File: config.mk
export PLATFORM = ihp-sg13g2
export DESIGN_NAME = id_rob_tracker_flat
export DESIGN_NICKNAME = d
export VERILOG_FILES = /design/src/rtl/id_rob_tracker_pkg.sv /design/src/rtl/id_rob_if.sv /design/src/rtl/id_rob_retire_select.sv /design/src/rtl/id_rob_tracker.sv /design/src/flat_wrapper.sv
export SDC_FILE = /design/constraint.sdc
export NUM_CORES = 1
export LEC_CHECK = 0
export ABC_CLOCK_PERIOD_IN_PS = 4100
export BUFFER_PORTS_ARGS = -buffer_cell sg13g2_buf_1
export CAP_MARGIN = 15
export CORE_MARGIN = 20
export CORE_UTILIZATION = 64
export CTS_CLUSTER_DIAMETER = 50
export DETAILED_ROUTE_END_ITERATION = 10
export HOLD_SLACK_MARGIN = 0.12
export PLACE_DENSITY = 0.87
export SLEW_MARGIN = 20
export SYNTH_ARGS = -nofsm -noshare
export SYNTH_HDL_FRONTEND = slang
export SYNTH_SLANG_ARGS = --single-unit
File: constraint.sdc
create_clock -name clk -period 4.1 [get_ports clk]
set_input_delay 1.025 -clock clk [delete_from_list [all_inputs] [get_ports clk]]
set_output_delay 1.025 -clock clk [all_outputs]
set_load 0.01 [all_outputs]
File: src/rtl/id_rob_tracker_pkg.sv
// Shared types and helpers for the in-order ID tracker.
package id_rob_tracker_pkg;

    localparam int DEF_LOG2_IDS      = 3;
    localparam int DEF_RETIRE_PORTS  = 2;
    localparam int DEF_WB_PORTS      = 2;
    localparam int DEF_MAX_RD_RETIRE = 1;
    localparam int DEF_PHYS_W        = 6;

    // Wide enough for any supported ID width; callers zero-extend and mask.
    localparam int AGE_W = 8;

    // Age of an ID relative to the head, modulo the ID space given by mask.
    function automatic logic [AGE_W-1:0] id_age(input logic [AGE_W-1:0] id,
                                                input logic [AGE_W-1:0] head,
                                                input logic [AGE_W-1:0] mask);
        return (id - head) & mask;
    endfunction

endpackage

File: src/rtl/id_rob_if.sv
// Issue / writeback / retire bundle between the pipeline and the ID tracker.
interface id_rob_if
    import id_rob_tracker_pkg::*;
#(
    parameter int LOG2_IDS      = DEF_LOG2_IDS,
    parameter int RETIRE_PORTS  = DEF_RETIRE_PORTS,
    parameter int WB_PORTS      = DEF_WB_PORTS,
    parameter int MAX_RD_RETIRE = DEF_MAX_RD_RETIRE,
    parameter int PHYS_W        = DEF_PHYS_W
);
    localparam int CNT_W = $clog2(RETIRE_PORTS + 1);

    logic                              issue_valid;
    logic                              issue_ready;
    logic [LOG2_IDS-1:0]               issue_id;
    logic                              issue_uses_rd;
    logic [PHYS_W-1:0]                 issue_phys_rd;
    logic                              issue_multicycle;
    logic [WB_PORTS-1:0]               wb_valid;
    logic [WB_PORTS*LOG2_IDS-1:0]      wb_id;
    logic                              retire_hold;
    logic                              exception_pending;
    logic                              squash_valid;
    logic [LOG2_IDS-1:0]               squash_id;
    logic [RETIRE_PORTS-1:0]           retire_port_valid;
    logic [RETIRE_PORTS*LOG2_IDS-1:0]  retire_ids;
    logic [CNT_W-1:0]                  retire_count;
    logic [MAX_RD_RETIRE-1:0]          retire_rd_valid;
    logic [MAX_RD_RETIRE*PHYS_W-1:0]   retire_phys_rd;
    logic [LOG2_IDS:0]                 inflight_count;

    modport master (
        output issue_valid, issue_uses_rd, issue_phys_rd, issue_multicycle,
        output wb_valid, wb_id, retire_hold, exception_pending, squash_valid, squash_id,
        input  issue_ready, issue_id, retire_port_valid, retire_ids, retire_count,
        input  retire_rd_valid, retire_phys_rd, inflight_count
    );

    modport slave (
        input  issue_valid, issue_uses_rd, issue_phys_rd, issue_multicycle,
        input  wb_valid, wb_id, retire_hold, exception_pending, squash_valid, squash_id,
        output issue_ready, issue_id, retire_port_valid, retire_ids, retire_count,
        output retire_rd_valid, retire_phys_rd, inflight_count
    );

endinterface

File: src/rtl/id_rob_retire_select.sv
// Contiguous retire selector: takes eligible candidates in age order, stopping
// at the first one that is not eligible or would exceed the rd-write budget.
module id_rob_retire_select #(
    parameter int RETIRE_PORTS  = 2,
    parameter int MAX_RD_RETIRE = 1,
    parameter int IDX_W         = 1
) (
    input  logic [RETIRE_PORTS-1:0]         eligible,
    input  logic [RETIRE_PORTS-1:0]         uses_rd,
    output logic [RETIRE_PORTS-1:0]         port_valid,
    output logic [MAX_RD_RETIRE-1:0]        slot_valid,
    output logic [MAX_RD_RETIRE*IDX_W-1:0]  slot_idx
);

    int   rd_cnt;
    logic run;

    always_comb begin
        port_valid = '0;
        slot_valid = '0;
        slot_idx   = '0;
        rd_cnt     = 0;
        run        = 1'b1;
        for (int i = 0; i < RETIRE_PORTS; i++) begin
            if (run && eligible[i] && (!uses_rd[i] || rd_cnt < MAX_RD_RETIRE)) begin
                port_valid[i] = 1'b1;
                if (uses_rd[i]) begin
                    for (int k = 0; k < MAX_RD_RETIRE; k++) begin
                        if (k == rd_cnt) begin
                            slot_valid[k]                = 1'b1;
                            slot_idx[k*IDX_W +: IDX_W]   = IDX_W'(i);
                        end
                    end
                    rd_cnt = rd_cnt + 1;
                end
            end else begin
                run = 1'b0;
            end
        end
    end

endmodule

File: src/rtl/id_rob_tracker.sv
// In-order instruction-ID tracker: allocates at issue, marks completion from
// writeback ports, retires contiguous done IDs and supports younger-ID squash.
module id_rob_tracker
    import id_rob_tracker_pkg::*;
#(
    parameter int LOG2_IDS      = DEF_LOG2_IDS,
    parameter int RETIRE_PORTS  = DEF_RETIRE_PORTS,
    parameter int WB_PORTS      = DEF_WB_PORTS,
    parameter int MAX_RD_RETIRE = DEF_MAX_RD_RETIRE,
    parameter int PHYS_W        = DEF_PHYS_W
) (
    input  logic     clk,
    input  logic     rst_n,
    id_rob_if.slave  bus
);

    localparam int NUM_IDS = 2 ** LOG2_IDS;
    localparam int PTR_W   = LOG2_IDS + 1;
    localparam int CNT_W   = $clog2(RETIRE_PORTS + 1);
    localparam int IDX_W   = (RETIRE_PORTS > 1) ? $clog2(RETIRE_PORTS) : 1;

    logic [PTR_W-1:0]   head_q, head_d, tail_q, tail_d, count;
    logic [NUM_IDS-1:0] done_q, done_d, uses_rd_q, uses_rd_d;
    logic [PHYS_W-1:0]  phys_ram [NUM_IDS];
    logic               full, issue_fire;
    logic [LOG2_IDS-1:0] tail_idx;

    logic [RETIRE_PORTS-1:0]           port_valid_q, port_valid_d;
    logic [RETIRE_PORTS*LOG2_IDS-1:0]  ids_q, ids_d;
    logic [CNT_W-1:0]                  count_q, count_d, sel_count;
    logic [MAX_RD_RETIRE-1:0]          rd_valid_q, rd_valid_d;
    logic [MAX_RD_RETIRE*PHYS_W-1:0]   phys_q, phys_d;
    logic [PTR_W-1:0]                  inflight_q, inflight_d;

    assign count      = tail_q - head_q;
    assign full       = (count == PTR_W'(NUM_IDS));
    assign tail_idx   = tail_q[LOG2_IDS-1:0];
    assign issue_fire = bus.issue_valid & bus.issue_ready;

    assign bus.issue_ready = ~full & ~bus.squash_valid;
    assign bus.issue_id    = tail_idx;

    logic [LOG2_IDS-1:0]      cand_idx  [RETIRE_PORTS];
    logic [PHYS_W-1:0]        cand_phys [RETIRE_PORTS];
    logic [RETIRE_PORTS-1:0]  cand_eligible, cand_uses_rd, port_valid;
    logic [MAX_RD_RETIRE-1:0] slot_valid;
    logic [MAX_RD_RETIRE*IDX_W-1:0] slot_idx;

    // Candidate i is the ID at head+i; contiguity is enforced by the selector.
    generate
        for (genvar gi = 0; gi < RETIRE_PORTS; gi++) begin : g_cand
            assign cand_idx[gi]      = head_q[LOG2_IDS-1:0] + LOG2_IDS'(gi);
            assign cand_eligible[gi] = (PTR_W'(gi) < count) & done_q[cand_idx[gi]] &
                                       ~bus.retire_hold & (~bus.exception_pending | (gi == 0));
            assign cand_uses_rd[gi]  = uses_rd_q[cand_idx[gi]];
            assign cand_phys[gi]     = phys_ram[cand_idx[gi]];
        end
    endgenerate

    id_rob_retire_select #(
        .RETIRE_PORTS  (RETIRE_PORTS),
        .MAX_RD_RETIRE (MAX_RD_RETIRE),
        .IDX_W         (IDX_W)
    ) u_select (
        .eligible   (cand_eligible),
        .uses_rd    (cand_uses_rd),
        .port_valid (port_valid),
        .slot_valid (slot_valid),
        .slot_idx   (slot_idx)
    );

    always_comb begin
        sel_count = '0;
        for (int i = 0; i < RETIRE_PORTS; i++) begin
            sel_count = sel_count + CNT_W'(port_valid[i]);
        end
    end

    // Issue is written after writeback so a same-index issue overrides a stale wb.
    always_comb begin
        head_d    = head_q + PTR_W'(sel_count);
        tail_d    = tail_q;
        done_d    = done_q;
        uses_rd_d = uses_rd_q;
        for (int w = 0; w < WB_PORTS; w++) begin
            if (bus.wb_valid[w]) begin
                done_d[bus.wb_id[w*LOG2_IDS +: LOG2_IDS]] = 1'b1;
            end
        end
        if (issue_fire) begin
            done_d[tail_idx]    = ~bus.issue_multicycle;
            uses_rd_d[tail_idx] = bus.issue_uses_rd;
            tail_d              = tail_q + PTR_W'(1);
        end
        if (bus.squash_valid) begin
            tail_d = head_q + PTR_W'(id_age(AGE_W'(bus.squash_id), AGE_W'(head_q[LOG2_IDS-1:0]),
                                            AGE_W'(NUM_IDS - 1))) + PTR_W'(1);
        end
    end

    always_comb begin
        port_valid_d = port_valid;
        count_d      = sel_count;
        rd_valid_d   = slot_valid;
        ids_d        = '0;
        phys_d       = '0;
        for (int i = 0; i < RETIRE_PORTS; i++) begin
            if (port_valid[i]) begin
                ids_d[i*LOG2_IDS +: LOG2_IDS] = cand_idx[i];
            end
        end
        for (int k = 0; k < MAX_RD_RETIRE; k++) begin
            if (slot_valid[k]) begin
                phys_d[k*PHYS_W +: PHYS_W] = cand_phys[slot_idx[k*IDX_W +: IDX_W]];
            end
        end
        inflight_d = tail_d - head_d;
    end

    always_ff @(posedge clk or negedge rst_n) begin
        if (!rst_n) begin
            head_q       <= '0;
            tail_q       <= '0;
            done_q       <= '0;
            uses_rd_q    <= '0;
            port_valid_q <= '0;
            ids_q        <= '0;
            count_q      <= '0;
            rd_valid_q   <= '0;
            phys_q       <= '0;
            inflight_q   <= '0;
        end else begin
            head_q       <= head_d;
            tail_q       <= tail_d;
            done_q       <= done_d;
            uses_rd_q    <= uses_rd_d;
            port_valid_q <= port_valid_d;
            ids_q        <= ids_d;
            count_q      <= count_d;
            rd_valid_q   <= rd_valid_d;
            phys_q       <= phys_d;
            inflight_q   <= inflight_d;
        end
    end

    always_ff @(posedge clk) begin
        if (issue_fire) begin
            phys_ram[tail_idx] <= bus.issue_phys_rd;
        end
    end

    assign bus.retire_port_valid = port_valid_q;
    assign bus.retire_ids        = ids_q;
    assign bus.retire_count      = count_q;
    assign bus.retire_rd_valid   = rd_valid_q;
    assign bus.retire_phys_rd    = phys_q;
    assign bus.inflight_count    = inflight_q;

    a_squash_inflight: assert property (@(posedge clk) disable iff (!rst_n)
        bus.squash_valid |-> (count != '0));

    generate
        for (genvar gi = 0; gi < WB_PORTS; gi++) begin : g_wb_chk
            a_wb_inflight: assert property (@(posedge clk) disable iff (!rst_n)
                bus.wb_valid[gi] |-> (PTR_W'(id_age(AGE_W'(bus.wb_id[gi*LOG2_IDS +: LOG2_IDS]),
                                                   AGE_W'(head_q[LOG2_IDS-1:0]),
                                                   AGE_W'(NUM_IDS - 1))) < count));
        end
    endgenerate

endmodule

File: src/flat_wrapper.sv
// flat-port wrapper written by rule: the top's interface ports become plain ports
module id_rob_tracker_flat import id_rob_tracker_pkg::*;
#(
    parameter int LOG2_IDS      = DEF_LOG2_IDS,
    parameter int RETIRE_PORTS  = DEF_RETIRE_PORTS,
    parameter int WB_PORTS      = DEF_WB_PORTS,
    parameter int MAX_RD_RETIRE = DEF_MAX_RD_RETIRE,
    parameter int PHYS_W        = DEF_PHYS_W
)
  (clk, rst_n, bus_issue_valid, bus_issue_uses_rd, bus_issue_phys_rd, bus_issue_multicycle, bus_wb_valid, bus_wb_id, bus_retire_hold, bus_exception_pending, bus_squash_valid, bus_squash_id, bus_issue_ready, bus_issue_id, bus_retire_port_valid, bus_retire_ids, bus_retire_count, bus_retire_rd_valid, bus_retire_phys_rd, bus_inflight_count);
  id_rob_if #(.LOG2_IDS(LOG2_IDS), .RETIRE_PORTS(RETIRE_PORTS), .WB_PORTS(WB_PORTS), .MAX_RD_RETIRE(MAX_RD_RETIRE), .PHYS_W(PHYS_W)) bus_i ();
  input  logic clk;
  input  logic rst_n;
  input wire logic [$bits(bus_i.issue_valid)-1:0] bus_issue_valid;
  input wire logic [$bits(bus_i.issue_uses_rd)-1:0] bus_issue_uses_rd;
  input wire logic [$bits(bus_i.issue_phys_rd)-1:0] bus_issue_phys_rd;
  input wire logic [$bits(bus_i.issue_multicycle)-1:0] bus_issue_multicycle;
  input wire logic [$bits(bus_i.wb_valid)-1:0] bus_wb_valid;
  input wire logic [$bits(bus_i.wb_id)-1:0] bus_wb_id;
  input wire logic [$bits(bus_i.retire_hold)-1:0] bus_retire_hold;
  input wire logic [$bits(bus_i.exception_pending)-1:0] bus_exception_pending;
  input wire logic [$bits(bus_i.squash_valid)-1:0] bus_squash_valid;
  input wire logic [$bits(bus_i.squash_id)-1:0] bus_squash_id;
  output wire logic [$bits(bus_i.issue_ready)-1:0] bus_issue_ready;
  output wire logic [$bits(bus_i.issue_id)-1:0] bus_issue_id;
  output wire logic [$bits(bus_i.retire_port_valid)-1:0] bus_retire_port_valid;
  output wire logic [$bits(bus_i.retire_ids)-1:0] bus_retire_ids;
  output wire logic [$bits(bus_i.retire_count)-1:0] bus_retire_count;
  output wire logic [$bits(bus_i.retire_rd_valid)-1:0] bus_retire_rd_valid;
  output wire logic [$bits(bus_i.retire_phys_rd)-1:0] bus_retire_phys_rd;
  output wire logic [$bits(bus_i.inflight_count)-1:0] bus_inflight_count;
  assign bus_i.issue_valid = bus_issue_valid;
  assign bus_i.issue_uses_rd = bus_issue_uses_rd;
  assign bus_i.issue_phys_rd = bus_issue_phys_rd;
  assign bus_i.issue_multicycle = bus_issue_multicycle;
  assign bus_i.wb_valid = bus_wb_valid;
  assign bus_i.wb_id = bus_wb_id;
  assign bus_i.retire_hold = bus_retire_hold;
  assign bus_i.exception_pending = bus_exception_pending;
  assign bus_i.squash_valid = bus_squash_valid;
  assign bus_i.squash_id = bus_squash_id;
  assign bus_issue_ready = bus_i.issue_ready;
  assign bus_issue_id = bus_i.issue_id;
  assign bus_retire_port_valid = bus_i.retire_port_valid;
  assign bus_retire_ids = bus_i.retire_ids;
  assign bus_retire_count = bus_i.retire_count;
  assign bus_retire_rd_valid = bus_i.retire_rd_valid;
  assign bus_retire_phys_rd = bus_i.retire_phys_rd;
  assign bus_inflight_count = bus_i.inflight_count;
  id_rob_tracker #(.LOG2_IDS(LOG2_IDS), .RETIRE_PORTS(RETIRE_PORTS), .WB_PORTS(WB_PORTS), .MAX_RD_RETIRE(MAX_RD_RETIRE), .PHYS_W(PHYS_W)) u_core (.clk(clk), .rst_n(rst_n), .bus(bus_i));
endmodule
==> results.yml, run 1 <==
status:
  status: "finished with violations"
  failed_checks: "fanout limit"
drt:
  metal3_length_um: 6212
  drtAntennaViolNets: 0
  wl_um: 15430
  drt_first_iter_violations: 257
  wl_per_cell_um: 29.39
  via_per_inst: 6.621
  wl_metal4_um: 828
  dr.pass1.iters: 4
  num_vias: 3476
  drcViolationCount: 0
  routedLengthmetal2_um: 8385
clock_tree:
  h-tree-depth: 4
  cts-root-buf: "buf_4"
  cts_num_sinks: 92
  cts_setup_buffers: 0
  cts_hold_buf: 0
  ctsResizeCount: 0
  cts_tree: "done"
  cts.clk_slew.worst_paths_ns: 0.04
  cts_buffers: 17
  clockBufferDepth: 2
  clock_latency_ns: 0.34
pwr:
  vdd_drop_max_mv: 9.069
  p_leak_nw: 319.4
  power_density_nw_per_um2: 384.3
cells_and_area:
  layout-drive-gt1-share_pct: 6.095
  final_cell_mix: "dfrbpq_1, buf_1, mux2_1, tiehi, mux4_1"
  area_delta_synth_final_pct: 7.375
  mostFrequentLayoutCell: "dfrbpq_1"
  fill_cells: 605
  final_cell_count_no_fill: 525
  fin_nets: 548
  fin_util_pct: 71.20
  antenna_cells: 0
  fin_area_um2: 10090
floorplanning:
  initial_core_util_pct: 66.31
  die_area_um2: 25980
  rows: 31
  die_w_um: 161.2
  die_height_um: 161.2
  core-area_um2: 14170
  well_tap_count: 0
  num_io_pins: 50
setup_path:
  cp-start-kind: "flip-flop"
  cp_max_fo: 8
  crit_arrival_ns: 2.80
  rr_worst_depth: 12
  crit_type: "reg -> reg"
  worst_ep_required_time_ns: 4.31
  cp-end-kind: "flip-flop"
sta:
  timing.final.crit_share_pct: 63.32
  rsz0062_at_grt: "no"
  layout_setup_ws_ns: 1.504
  setup_viol: 0
  finalClockSkew_ns: 0.004576
  timing.slew.headroom_pct: 80.48
  drv_fanout: 1
  max_freq_ghz: 0.3852
  slew_violations: 0
  min_period_ns: 2.596
  tightest_slew_ns: 0.4895
  finalHoldViolCount: 0
  fin_tns_setup_ns: 0
placement:
  post-place-cells: 504
  hpwl_um: 12010
  gp_congestion: 0.4943
  post-place-ws_ns: 1.548
  placed_cell_area_um2: 9678
  io_buffers: 49
global_routing:
  antenna_found_initial: 0
  grt_max_degree: 17
  track_usage_pct: 8.152
  grt_pass1_vias: 3556
  grt-ovfl-total: 0
  grt_pass1_wl_um: 24230
synthesis:
  synth_top_cell_area_share_pct: 47.95
  yosysUniqueCellTypes: 39
  syn-instance-count: 419
  synth_warnings: 1
  yosysTopAreaCell: "dfrbpq_1"
  synth_area_leaders: "dfrbpq_1, mux2_1, mux4_1, xnor2_1, buf_16"
  synth-seq-cells: 92
  yosysSeqAreaShare_pct: 47.95
  syn_avg_cell_area_um2: 22.43
  synth_area_um2: 9399
min_path:
  min_delay_path_depth: 1
  hp-class: "reg -> reg"
job:
  cap_violations: 0
==> Yosys cell counts <==
cell type	instances
xnor2_1	18
nor3_1	13
nor2b_1	12
a21o_1	1
buf_2	2
and4_1	1
and2_1	2
nand2_2	1
a21oi_1	11
mux2_1	66
buf_16	5
or2_1	1
a22oi_1	3
buf_1	25
xor2_1	5
and3_1	1
mux2_2	4
or3_1	1
nand2b_1	9
nand2_1	19
or2_2	1
buf_4	4
nand4_1	9
o21ai_1	8
dfrbpq_1	92
buf_8	7
inv_4	2
nand2b_2	1
tiehi	1
mux4_1	31
nand3b_1	2
inv_2	2
a221oi_1	4
or4_2	3
inv_1	9
a21oi_2	1
nor4_1	9
nand3_1	4
nor2_1	29
==> report_power, final <==
| group | switching [mW] | internal (mW) |
|---|---|---|
| clock network | 0.217 | 0.297 |
| registers | 0.187 | 1.78 |
| logic | 0.593 | 0.804 |
| total | 0.997 | 2.88 |
==> critical path: stages, from the launching register on <==
cell,delay (ns)
dfrbpq_1,0.24
buf_1,0.20
buf_1,0.21
buf_1,0.24
mux4_1,0.21
nor2_1,0.03
or4_2,0.24
a221oi_1,0.30
o21ai_1,0.14
xnor2_1,0.20
a21oi_2,0.12
a221oi_1,0.20
xnor2_1,0.13
==> final cells by class <==
type / count / area, um^2 / area share (%)
inverter: 13 / 85.28 / 0.8450
timing repair buffer: 81 / 587.9 / 5.825
clock buffer: 17 / 391.9 / 3.883
clock inverter: 4 / 21.77 / 0.2157
sequential: 92 / 4507 / 44.66
tie: 48 / 348.4 / 3.452
multi-input combinational: 270 / 4150 / 41.12
==> flip-flops by register name (all words and copies together), names as in the netlist <==
| register | cells |
|---|---|
| u_core.phys_ram | 48 |
| u_core.done_q | 8 |
| u_core.uses_rd_q | 8 |
| u_core.bus.retire_ids | 6 |
| u_core.bus.retire_phys_rd | 6 |
| u_core.bus.inflight_count | 4 |
| u_core.head_q | 4 |
| u_core.tail_q | 4 |
| u_core.bus.retire_count | 2 |
| u_core.bus.retire_port_valid | 1 |
| u_core.bus.retire_rd_valid | 1 |
==> routing by layer <==
layer   global-route usage (%)  vias up  share of wire, %
Metal2                   21.56     1569                54
Metal1                       -     1773                 -
Metal5                       0        -             0.032
Metal3                   11.64      132                40
Metal4                  0.7013        2               5.4
==> cell families after synthesis <==
kind of cell           count (synthesis)  share of synthesized area [%]
buffers and inverters                 56                          7.819
flip-flops                            92                          47.95
multiplexers                         101                          26.16
XOR/XNOR                              23                          3.552
other                                  1                        0.07722
AO/OA/AOI/OAI                         28                          3.088
AND/OR/NAND/NOR                      118                          11.35
==> through the flow <==
stage,power [mW],hold WS (ns)
finish,3.878,0.3219
global route,4.051,0.3295
CTS,3.890,0.3233
detailed placement,3.369,0.3121
global placement,3.299,0.3105
floorplan,3.204,0.2983
==> path summary, 6_finish.rpt <==
| kind | startpoint | to | slack, ns |
|---|---|---|---|
| hold reg to reg | u_core.uses_rd_q[3] | u_core.uses_rd_q[3] | 0.32 |
| min in group asynchronous | rst_n | u_core.done_q[6] | 0.93 |
| max in group asynchronous | rst_n | u_core.bus.retire_phys_rd[3] | 2.47 |
| setup reg to reg | u_core.head_q[1] | u_core.bus.inflight_count[3] | 1.50 |
| hold / removal | u_core.uses_rd_q[3] | u_core.uses_rd_q[3] | 0.32 |
| setup / recovery | u_core.head_q[1] | u_core.bus.inflight_count[3] | 1.50 |
Note: power is estimated with default switching activity, not from simulation.
==> inputs of run 2 (changes only) <==
--- a/config.mk
+++ b/config.mk
@@ -5,15 +5,15 @@
 export SDC_FILE = /design/constraint.sdc
 export NUM_CORES = 1
 export LEC_CHECK = 0
-export ABC_CLOCK_PERIOD_IN_PS = 4100
+export ABC_CLOCK_PERIOD_IN_PS = 2100
 export BUFFER_PORTS_ARGS = -buffer_cell sg13g2_buf_1
 export CAP_MARGIN = 15
 export CORE_MARGIN = 20
-export CORE_UTILIZATION = 64
+export CORE_UTILIZATION = 54
 export CTS_CLUSTER_DIAMETER = 50
 export DETAILED_ROUTE_END_ITERATION = 10
 export HOLD_SLACK_MARGIN = 0.12
-export PLACE_DENSITY = 0.87
+export PLACE_DENSITY = 0.78
 export SLEW_MARGIN = 20
 export SYNTH_ARGS = -nofsm -noshare
 export SYNTH_HDL_FRONTEND = slang
==> constraint.sdc (replaced) <==
create_clock -name clk -period 2.1 [get_ports clk]
set_input_delay 0.525 -clock clk [delete_from_list [all_inputs] [get_ports clk]]
set_output_delay 0.525 -clock clk [all_outputs]
set_load 0.01 [all_outputs]
==> run 2 against run 1 <==
Against the previous run:
- the flow still finishes with violations (fanout limit)
- via count is 1.6% higher
- clock skew hardly changed
- cell area is 2.1% higher
- critical path depth is 2 lower
- setup slack worse by 1.4 ns
- core utilization is 10 points lower
- register-to-register slack worse by 1.4 ns
- first-iteration DRC count is 16% lower
- highest routed layer is now Metal4
==> results.yml, run 2 (same netlist as run 1, synthesis figures left out) <==
global_routing:
  grt_max_degree: 17
  grt_pass1_wl_um: 24580
  track_usage_pct: 7.386
  grt-ovfl-total: 0
  antenna_found_initial: 0
  grt_pass1_vias: 3739
setup_path:
  cp_max_fo: 7
  r2r_start: "u_core.head_q[0]"
  ff2ff_setup_slack_ns: 0.13
  cp_common_cell: "buf_2"
  worst_ep_required_time_ns: 2.32
  critPathMaxStageDelay_ns: 0.29
  cp_slowest_cell: "dfrbpq_1"
  setup.worst_path.start: "u_core.head_q[0]"
  crit_arrival_ns: 2.19
  crit_type: "reg -> reg"
  rr_worst_depth: 10
  cp-end-kind: "flip-flop"
  cp_num_cells: 10
  crit_end: "u_core.phys_ram[7][5]"
  crit_chain: "buf_2 -> xnor2_1 -> nand4_1 -> buf_2 -> buf_2 -> nand4_1 -> nor2_1 -> buf_1 -> buf_1 -> mux2_1"
  cp-start-kind: "flip-flop"
  cp_num_buf_inv: 5
  crit_family: "buffers and inverters"
  rr_endpoint: "u_core.phys_ram[7][5]"
drt:
  dr.pass1.iters: 4
  metal3_length_um: 7027
  drcViolationCount: 0
  via_per_inst: 6.422
  routedLengthmetal2_um: 8136
  wl_um: 15460
  drt_first_iter_violations: 217
  wl_metal4_um: 297
  num_vias: 3532
  drtAntennaViolNets: 0
  wl_per_cell_um: 28.11
floorplanning:
  die_height_um: 171.9
  initial_core_util_pct: 55.60
  core-area_um2: 16900
  num_io_pins: 50
  die_w_um: 171.9
  die_area_um2: 29560
  well_tap_count: 0
  rows: 34
placement:
  hpwl_um: 11840
  io_buffers: 49
  post-place-ws_ns: 0.007384
  gp_congestion: 0.4992
clock_tree:
  cts_buffers: 17
  clockBufferDepth: 2
  cts.clk_slew.worst_paths_ns: 0.03
  h-tree-depth: 4
  cts_tree: "done"
  cts-root-buf: "buf_4"
  clock_latency_ns: 0.34
  cts_num_sinks: 92
status:
  status: "finished with violations"
  failed_checks: "fanout limit"
cells_and_area:
  area_delta_synth_final_pct: 9.614
  fill_cells: 824
  fin_nets: 573
  mostFrequentLayoutCell: "buf_1"
  final-seq-area_um2: 4509
  layout-drive-gt1-share_pct: 7.636
  top_register: "u_core.phys_ram"
  multi_input_area_um2: 4151
  final_cell_mix: "buf_1, dfrbpq_1, mux2_1, tiehi, mux4_1"
  antenna_cells: 0
  largest_register_ffs: 48
  top_regs: "u_core.phys_ram x48, u_core.done_q x8, u_core.uses_rd_q x8"
sta:
  max_freq_ghz: 0.5081
  slew_violations: 0
  layout_setup_ws_ns: 0.1317
  setup_viol: 0
  drv_fanout: 1
  timing.final.crit_share_pct: 93.73
  rsz0062_at_grt: "no"
  tightest_slew_ns: 0.3343
  fin_tns_setup_ns: 0
  finalHoldViolCount: 0
  finalClockSkew_ns: 0.004255
  min_period_ns: 1.968
  timing.slew.headroom_pct: 86.67
min_path:
  hp-start: "u_core.uses_rd_q[1]"
  hp-class: "reg -> reg"
job:
  cap_violations: 0
pwr:
  p_leak_nw: 477.0
  power_density_nw_per_um2: 740.6
  vdd_drop_max_mv: 10.44
[run 2: cell type report]
cell class	instances	share of cell area, %
Clock buffer	17	3.804
Clock inverter	4	0.2113
Inverter	13	0.8278
Multi-Input combinational cell	270	40.30
Sequential cell	92	43.77
Tie cell	48	3.381
Timing Repair Buffer	106	7.714
[run 2: repair_timing]
item / in CTS / in global routing
setup endpoints to repair: 1 / 8
gates resized for setup: 0 / 5
pin swaps: 1 / 2
hold buffers: 0 / 0
hold endpoints to repair: 0 / 0
setup buffers: 2 / 2
[run 2: metrics by stage]
stage          area, um^2  hold slack [ns]  utilization (%)  std cells  power (mW)
2_1_floorplan        9740           0.2983                -        466       6.256
3_3_place_gp         9839           0.3166            58.21        525       6.512
3_5_place_dp         9839           0.3106            58.21        525       6.600
4_1_cts             10270           0.3202            60.76        548       7.640
5_1_grt             10300           0.3338            60.95        550       7.990
6_report            10300           0.3200            60.95        550       7.629
[run 2: worst min path at each step]
stage | endpoint | slack [ns] | cells after the start
after floorplan | u_core.done_q[3] | 0.30 | 2
after global routing | u_core.uses_rd_q[1] | 0.33 | 1
after detailed placement | u_core.uses_rd_q[1] | 0.31 | 1
after CTS | u_core.uses_rd_q[1] | 0.32 | 1
after global placement | u_core.uses_rd_q[1] | 0.32 | 1
final | u_core.uses_rd_q[1] | 0.32 | 1
[run 2: worst reg2reg max path: cells and delay by family (launching register included)]
kind / cells / stage delay [ns]
XOR/XNOR: 1 / 0.10
buffers and inverters: 5 / 0.83
flip-flops: 1 / 0.29
multiplexers: 1 / 0.19
AND/OR/NAND/NOR: 3 / 0.43
[run 2: power breakdown]
group / internal, mW / switching [mW]
logic: 1.63 / 1.13
clock network: 0.580 / 0.435
registers: 3.48 / 0.371
[run 2: per-layer routing]
| metal | up-vias | share of wire [%] | GRT usage [%] |
|---|---|---|---|
| Metal1 | 1818 | - | - |
| Metal2 | 1646 | 53 | 18.19 |
| Metal3 | 68 | 45 | 12.02 |
| Metal4 | 0 | 1.9 | 0.03127 |
| Metal5 | - | 0 | 0 |
==> inputs of run 3 (changes only) <==
--- a/config.mk
+++ b/config.mk
@@ -5,15 +5,16 @@
 export SDC_FILE = /design/constraint.sdc
 export NUM_CORES = 1
 export LEC_CHECK = 0
-export ABC_CLOCK_PERIOD_IN_PS = 2100
 export BUFFER_PORTS_ARGS = -buffer_cell sg13g2_buf_1
 export CAP_MARGIN = 15
+export CORE_ASPECT_RATIO = 1.1
 export CORE_MARGIN = 20
 export CORE_UTILIZATION = 54
 export CTS_CLUSTER_DIAMETER = 50
 export DETAILED_ROUTE_END_ITERATION = 10
 export HOLD_SLACK_MARGIN = 0.12
 export PLACE_DENSITY = 0.78
+export REMOVE_ABC_BUFFERS = 1
 export SLEW_MARGIN = 20
 export SYNTH_ARGS = -nofsm -noshare
 export SYNTH_HDL_FRONTEND = slang
==> run 3 against run 2 <==
Against the previous run:
- the run still ends with fanout limit unresolved
- wire length rose by 4.3%
- via count rose by 1.4%
- worst hold slack improved by 0.00074 ns
- clock power barely moved
- global-route usage rose by 0.16 points
- largest cell class unchanged
- critical path depth rose by 1
- total power rose by 0.90%
- register-to-register slack got worse by 0.04 ns
- final cell count fell by 0.36%
- count of clock-buffer cells in the layout did not move
- core utilization rose by 1.4 points
==> results.yml, run 3 (same netlist as run 1, synthesis figures left out) <==
status:
  status: "finished with violations"
  failed_checks: "fanout limit"
cells_and_area:
  largest_register_ffs: 48
  fill_cells: 806
  fin_nets: 571
  top_register: "u_core.phys_ram"
  area_delta_synth_final_pct: 9.980
  antenna_cells: 0
  final-seq-area_um2: 4509
  top_regs: "u_core.phys_ram x48, u_core.done_q x8, u_core.uses_rd_q x8"
  layout-drive-gt1-share_pct: 8.212
  final_cell_count_no_fill: 548
  final_cell_mix: "buf_1, dfrbpq_1, mux2_1, tiehi, mux4_1"
  mostFrequentLayoutCell: "buf_1"
  multi_input_area_um2: 4150
sta:
  slew_violations: 0
  timing.final.crit_share_pct: 95.70
  tightest_slew_ns: 0.3208
  drv_fanout: 1
  setup_viol: 0
  finalClockSkew_ns: 0.005115
  min_period_ns: 2.010
  finalHoldViolCount: 0
  layout_setup_ws_ns: 0.09022
  timing.slew.headroom_pct: 87.20
  max_freq_ghz: 0.4976
setup_path:
  setup.worst_path.start: "u_core.head_q[1]"
  r2r_start: "u_core.head_q[1]"
  worst_ep_required_time_ns: 2.31
  crit_type: "reg -> reg"
  cp-end-kind: "flip-flop"
  cp-start-kind: "flip-flop"
  crit_arrival_ns: 2.22
  cp_max_fo: 7
  rr_worst_depth: 11
pwr:
  p_leak_nw: 453.0
  power_density_nw_per_um2: 744.7
  vdd_drop_max_mv: 11.50
min_path:
  hp-class: "reg -> reg"
  hp-start: "u_core.uses_rd_q[7]"
  min_delay_path_depth: 1
floorplanning:
  die_area_um2: 29570
  die_w_um: 165.8
  well_tap_count: 0
  rows: 35
  die_height_um: 178.4
  initial_core_util_pct: 56.70
  core-area_um2: 16570
  num_io_pins: 50
drt:
  drcViolationCount: 0
  via_per_inst: 6.536
  wl_um: 16130
  wl_per_cell_um: 29.44
  dr.pass1.iters: 4
  num_vias: 3582
  drt_first_iter_violations: 272
  drtAntennaViolNets: 0
placement:
  io_buffers: 49
  post-place-cells: 520
  post-place-ws_ns: -0.04112
  hpwl_um: 12420
  gp_congestion: 0.5173
global_routing:
  track_usage_pct: 7.545
  grt_pass1_wl_um: 25340
  grt_max_degree: 17
  antenna_found_initial: 0
  grt_pass1_vias: 3706
  grt-ovfl-total: 0
clock_tree:
  cts_buffers: 17
  clockBufferDepth: 2
  cts_hold_buf: 0
  cts_tree: "done"
  cts_num_sinks: 92
  clock_latency_ns: 0.34
  cts-root-buf: "buf_4"
  h-tree-depth: 4
  cts.clk_slew.worst_paths_ns: 0.04
job:
  cap_violations: 0
==> run 3: changes by cell type in the layout (fill, tap and decap cells not counted) <==
cell,before,now
and2_1,1,2
and2_2,1,0
buf_1,98,92
buf_2,6,7
buf_8,16,19
==> run 3: final timing paths <==
path / to / slack, ns
max reg2reg: u_core.bus.inflight_count[3] / 0.09
min reg2reg: u_core.uses_rd_q[7] / 0.32
min in group asynchronous: u_core.bus.retire_phys_rd[0] / 0.47
max: u_core.bus.inflight_count[3] / 0.09
min: u_core.uses_rd_q[7] / 0.32
max in group asynchronous: u_core.bus.retire_ids[2] / 1.13
==> run 3: repair_timing <==
item                                    4_1_cts  5_1_grt
pin swaps                                     3        2
setup buffers                                 4        3
resized for setup                             1        3
endpoints found under the setup margin        1        3
==> run 3: critical path, stage by stage, from the launching register on <==
cell      delay, ns
dfrbpq_2       0.24
buf_2          0.14
mux2_1         0.18
a221oi_1       0.15
o21ai_1        0.10
a221oi_1       0.21
buf_1          0.12
o21ai_1        0.07
xnor2_1        0.19
a21oi_2        0.12
a221oi_1       0.21
xnor2_1        0.13
==> run 3: layer usage <==
layer   wire length (um)  vias up  track usage [%]
Metal5                 0        -                0
Metal4               668        0           0.1250
Metal3              7055       95            11.51
Metal2              8408     1670            19.66
Metal1                 -     1817                -
==> run 3: final cells by class <==
type | instances | area share [%]
flip-flops and latches | 92 | 43.62
multi-input cells | 270 | 40.14
repair buffers | 104 | 8.039
clock buffers | 17 | 3.791
tie cells | 48 | 3.370
inverters | 13 | 0.8250
clock inverters | 4 | 0.2106
==> run 3: per-stage QoR <==
step / total power [mW] / area, um^2 / util, % / hold slack, ns / TNS, ns
finish: 7.698 / 10340 / 62.36 / 0.3207 / 0
global route: 8.063 / 10340 / 62.36 / 0.3321 / -0.01200
CTS: 7.694 / 10310 / 62.20 / 0.3233 / 0
detailed placement: 6.647 / 9850 / 59.43 / 0.3136 / -0.04112
global placement: 6.550 / 9850 / 59.43 / 0.3087 / 0
floorplan: 5.991 / 9090 / - / 0.2983 / -9.782
==> run 3: where the power goes <==
| group | internal, mW | switching [mW] |
|---|---|---|
| registers | 3.48 | 0.369 |
| logic | 1.66 | 1.18 |
| clock network | 0.580 | 0.431 |
| total | 5.72 | 1.98 |
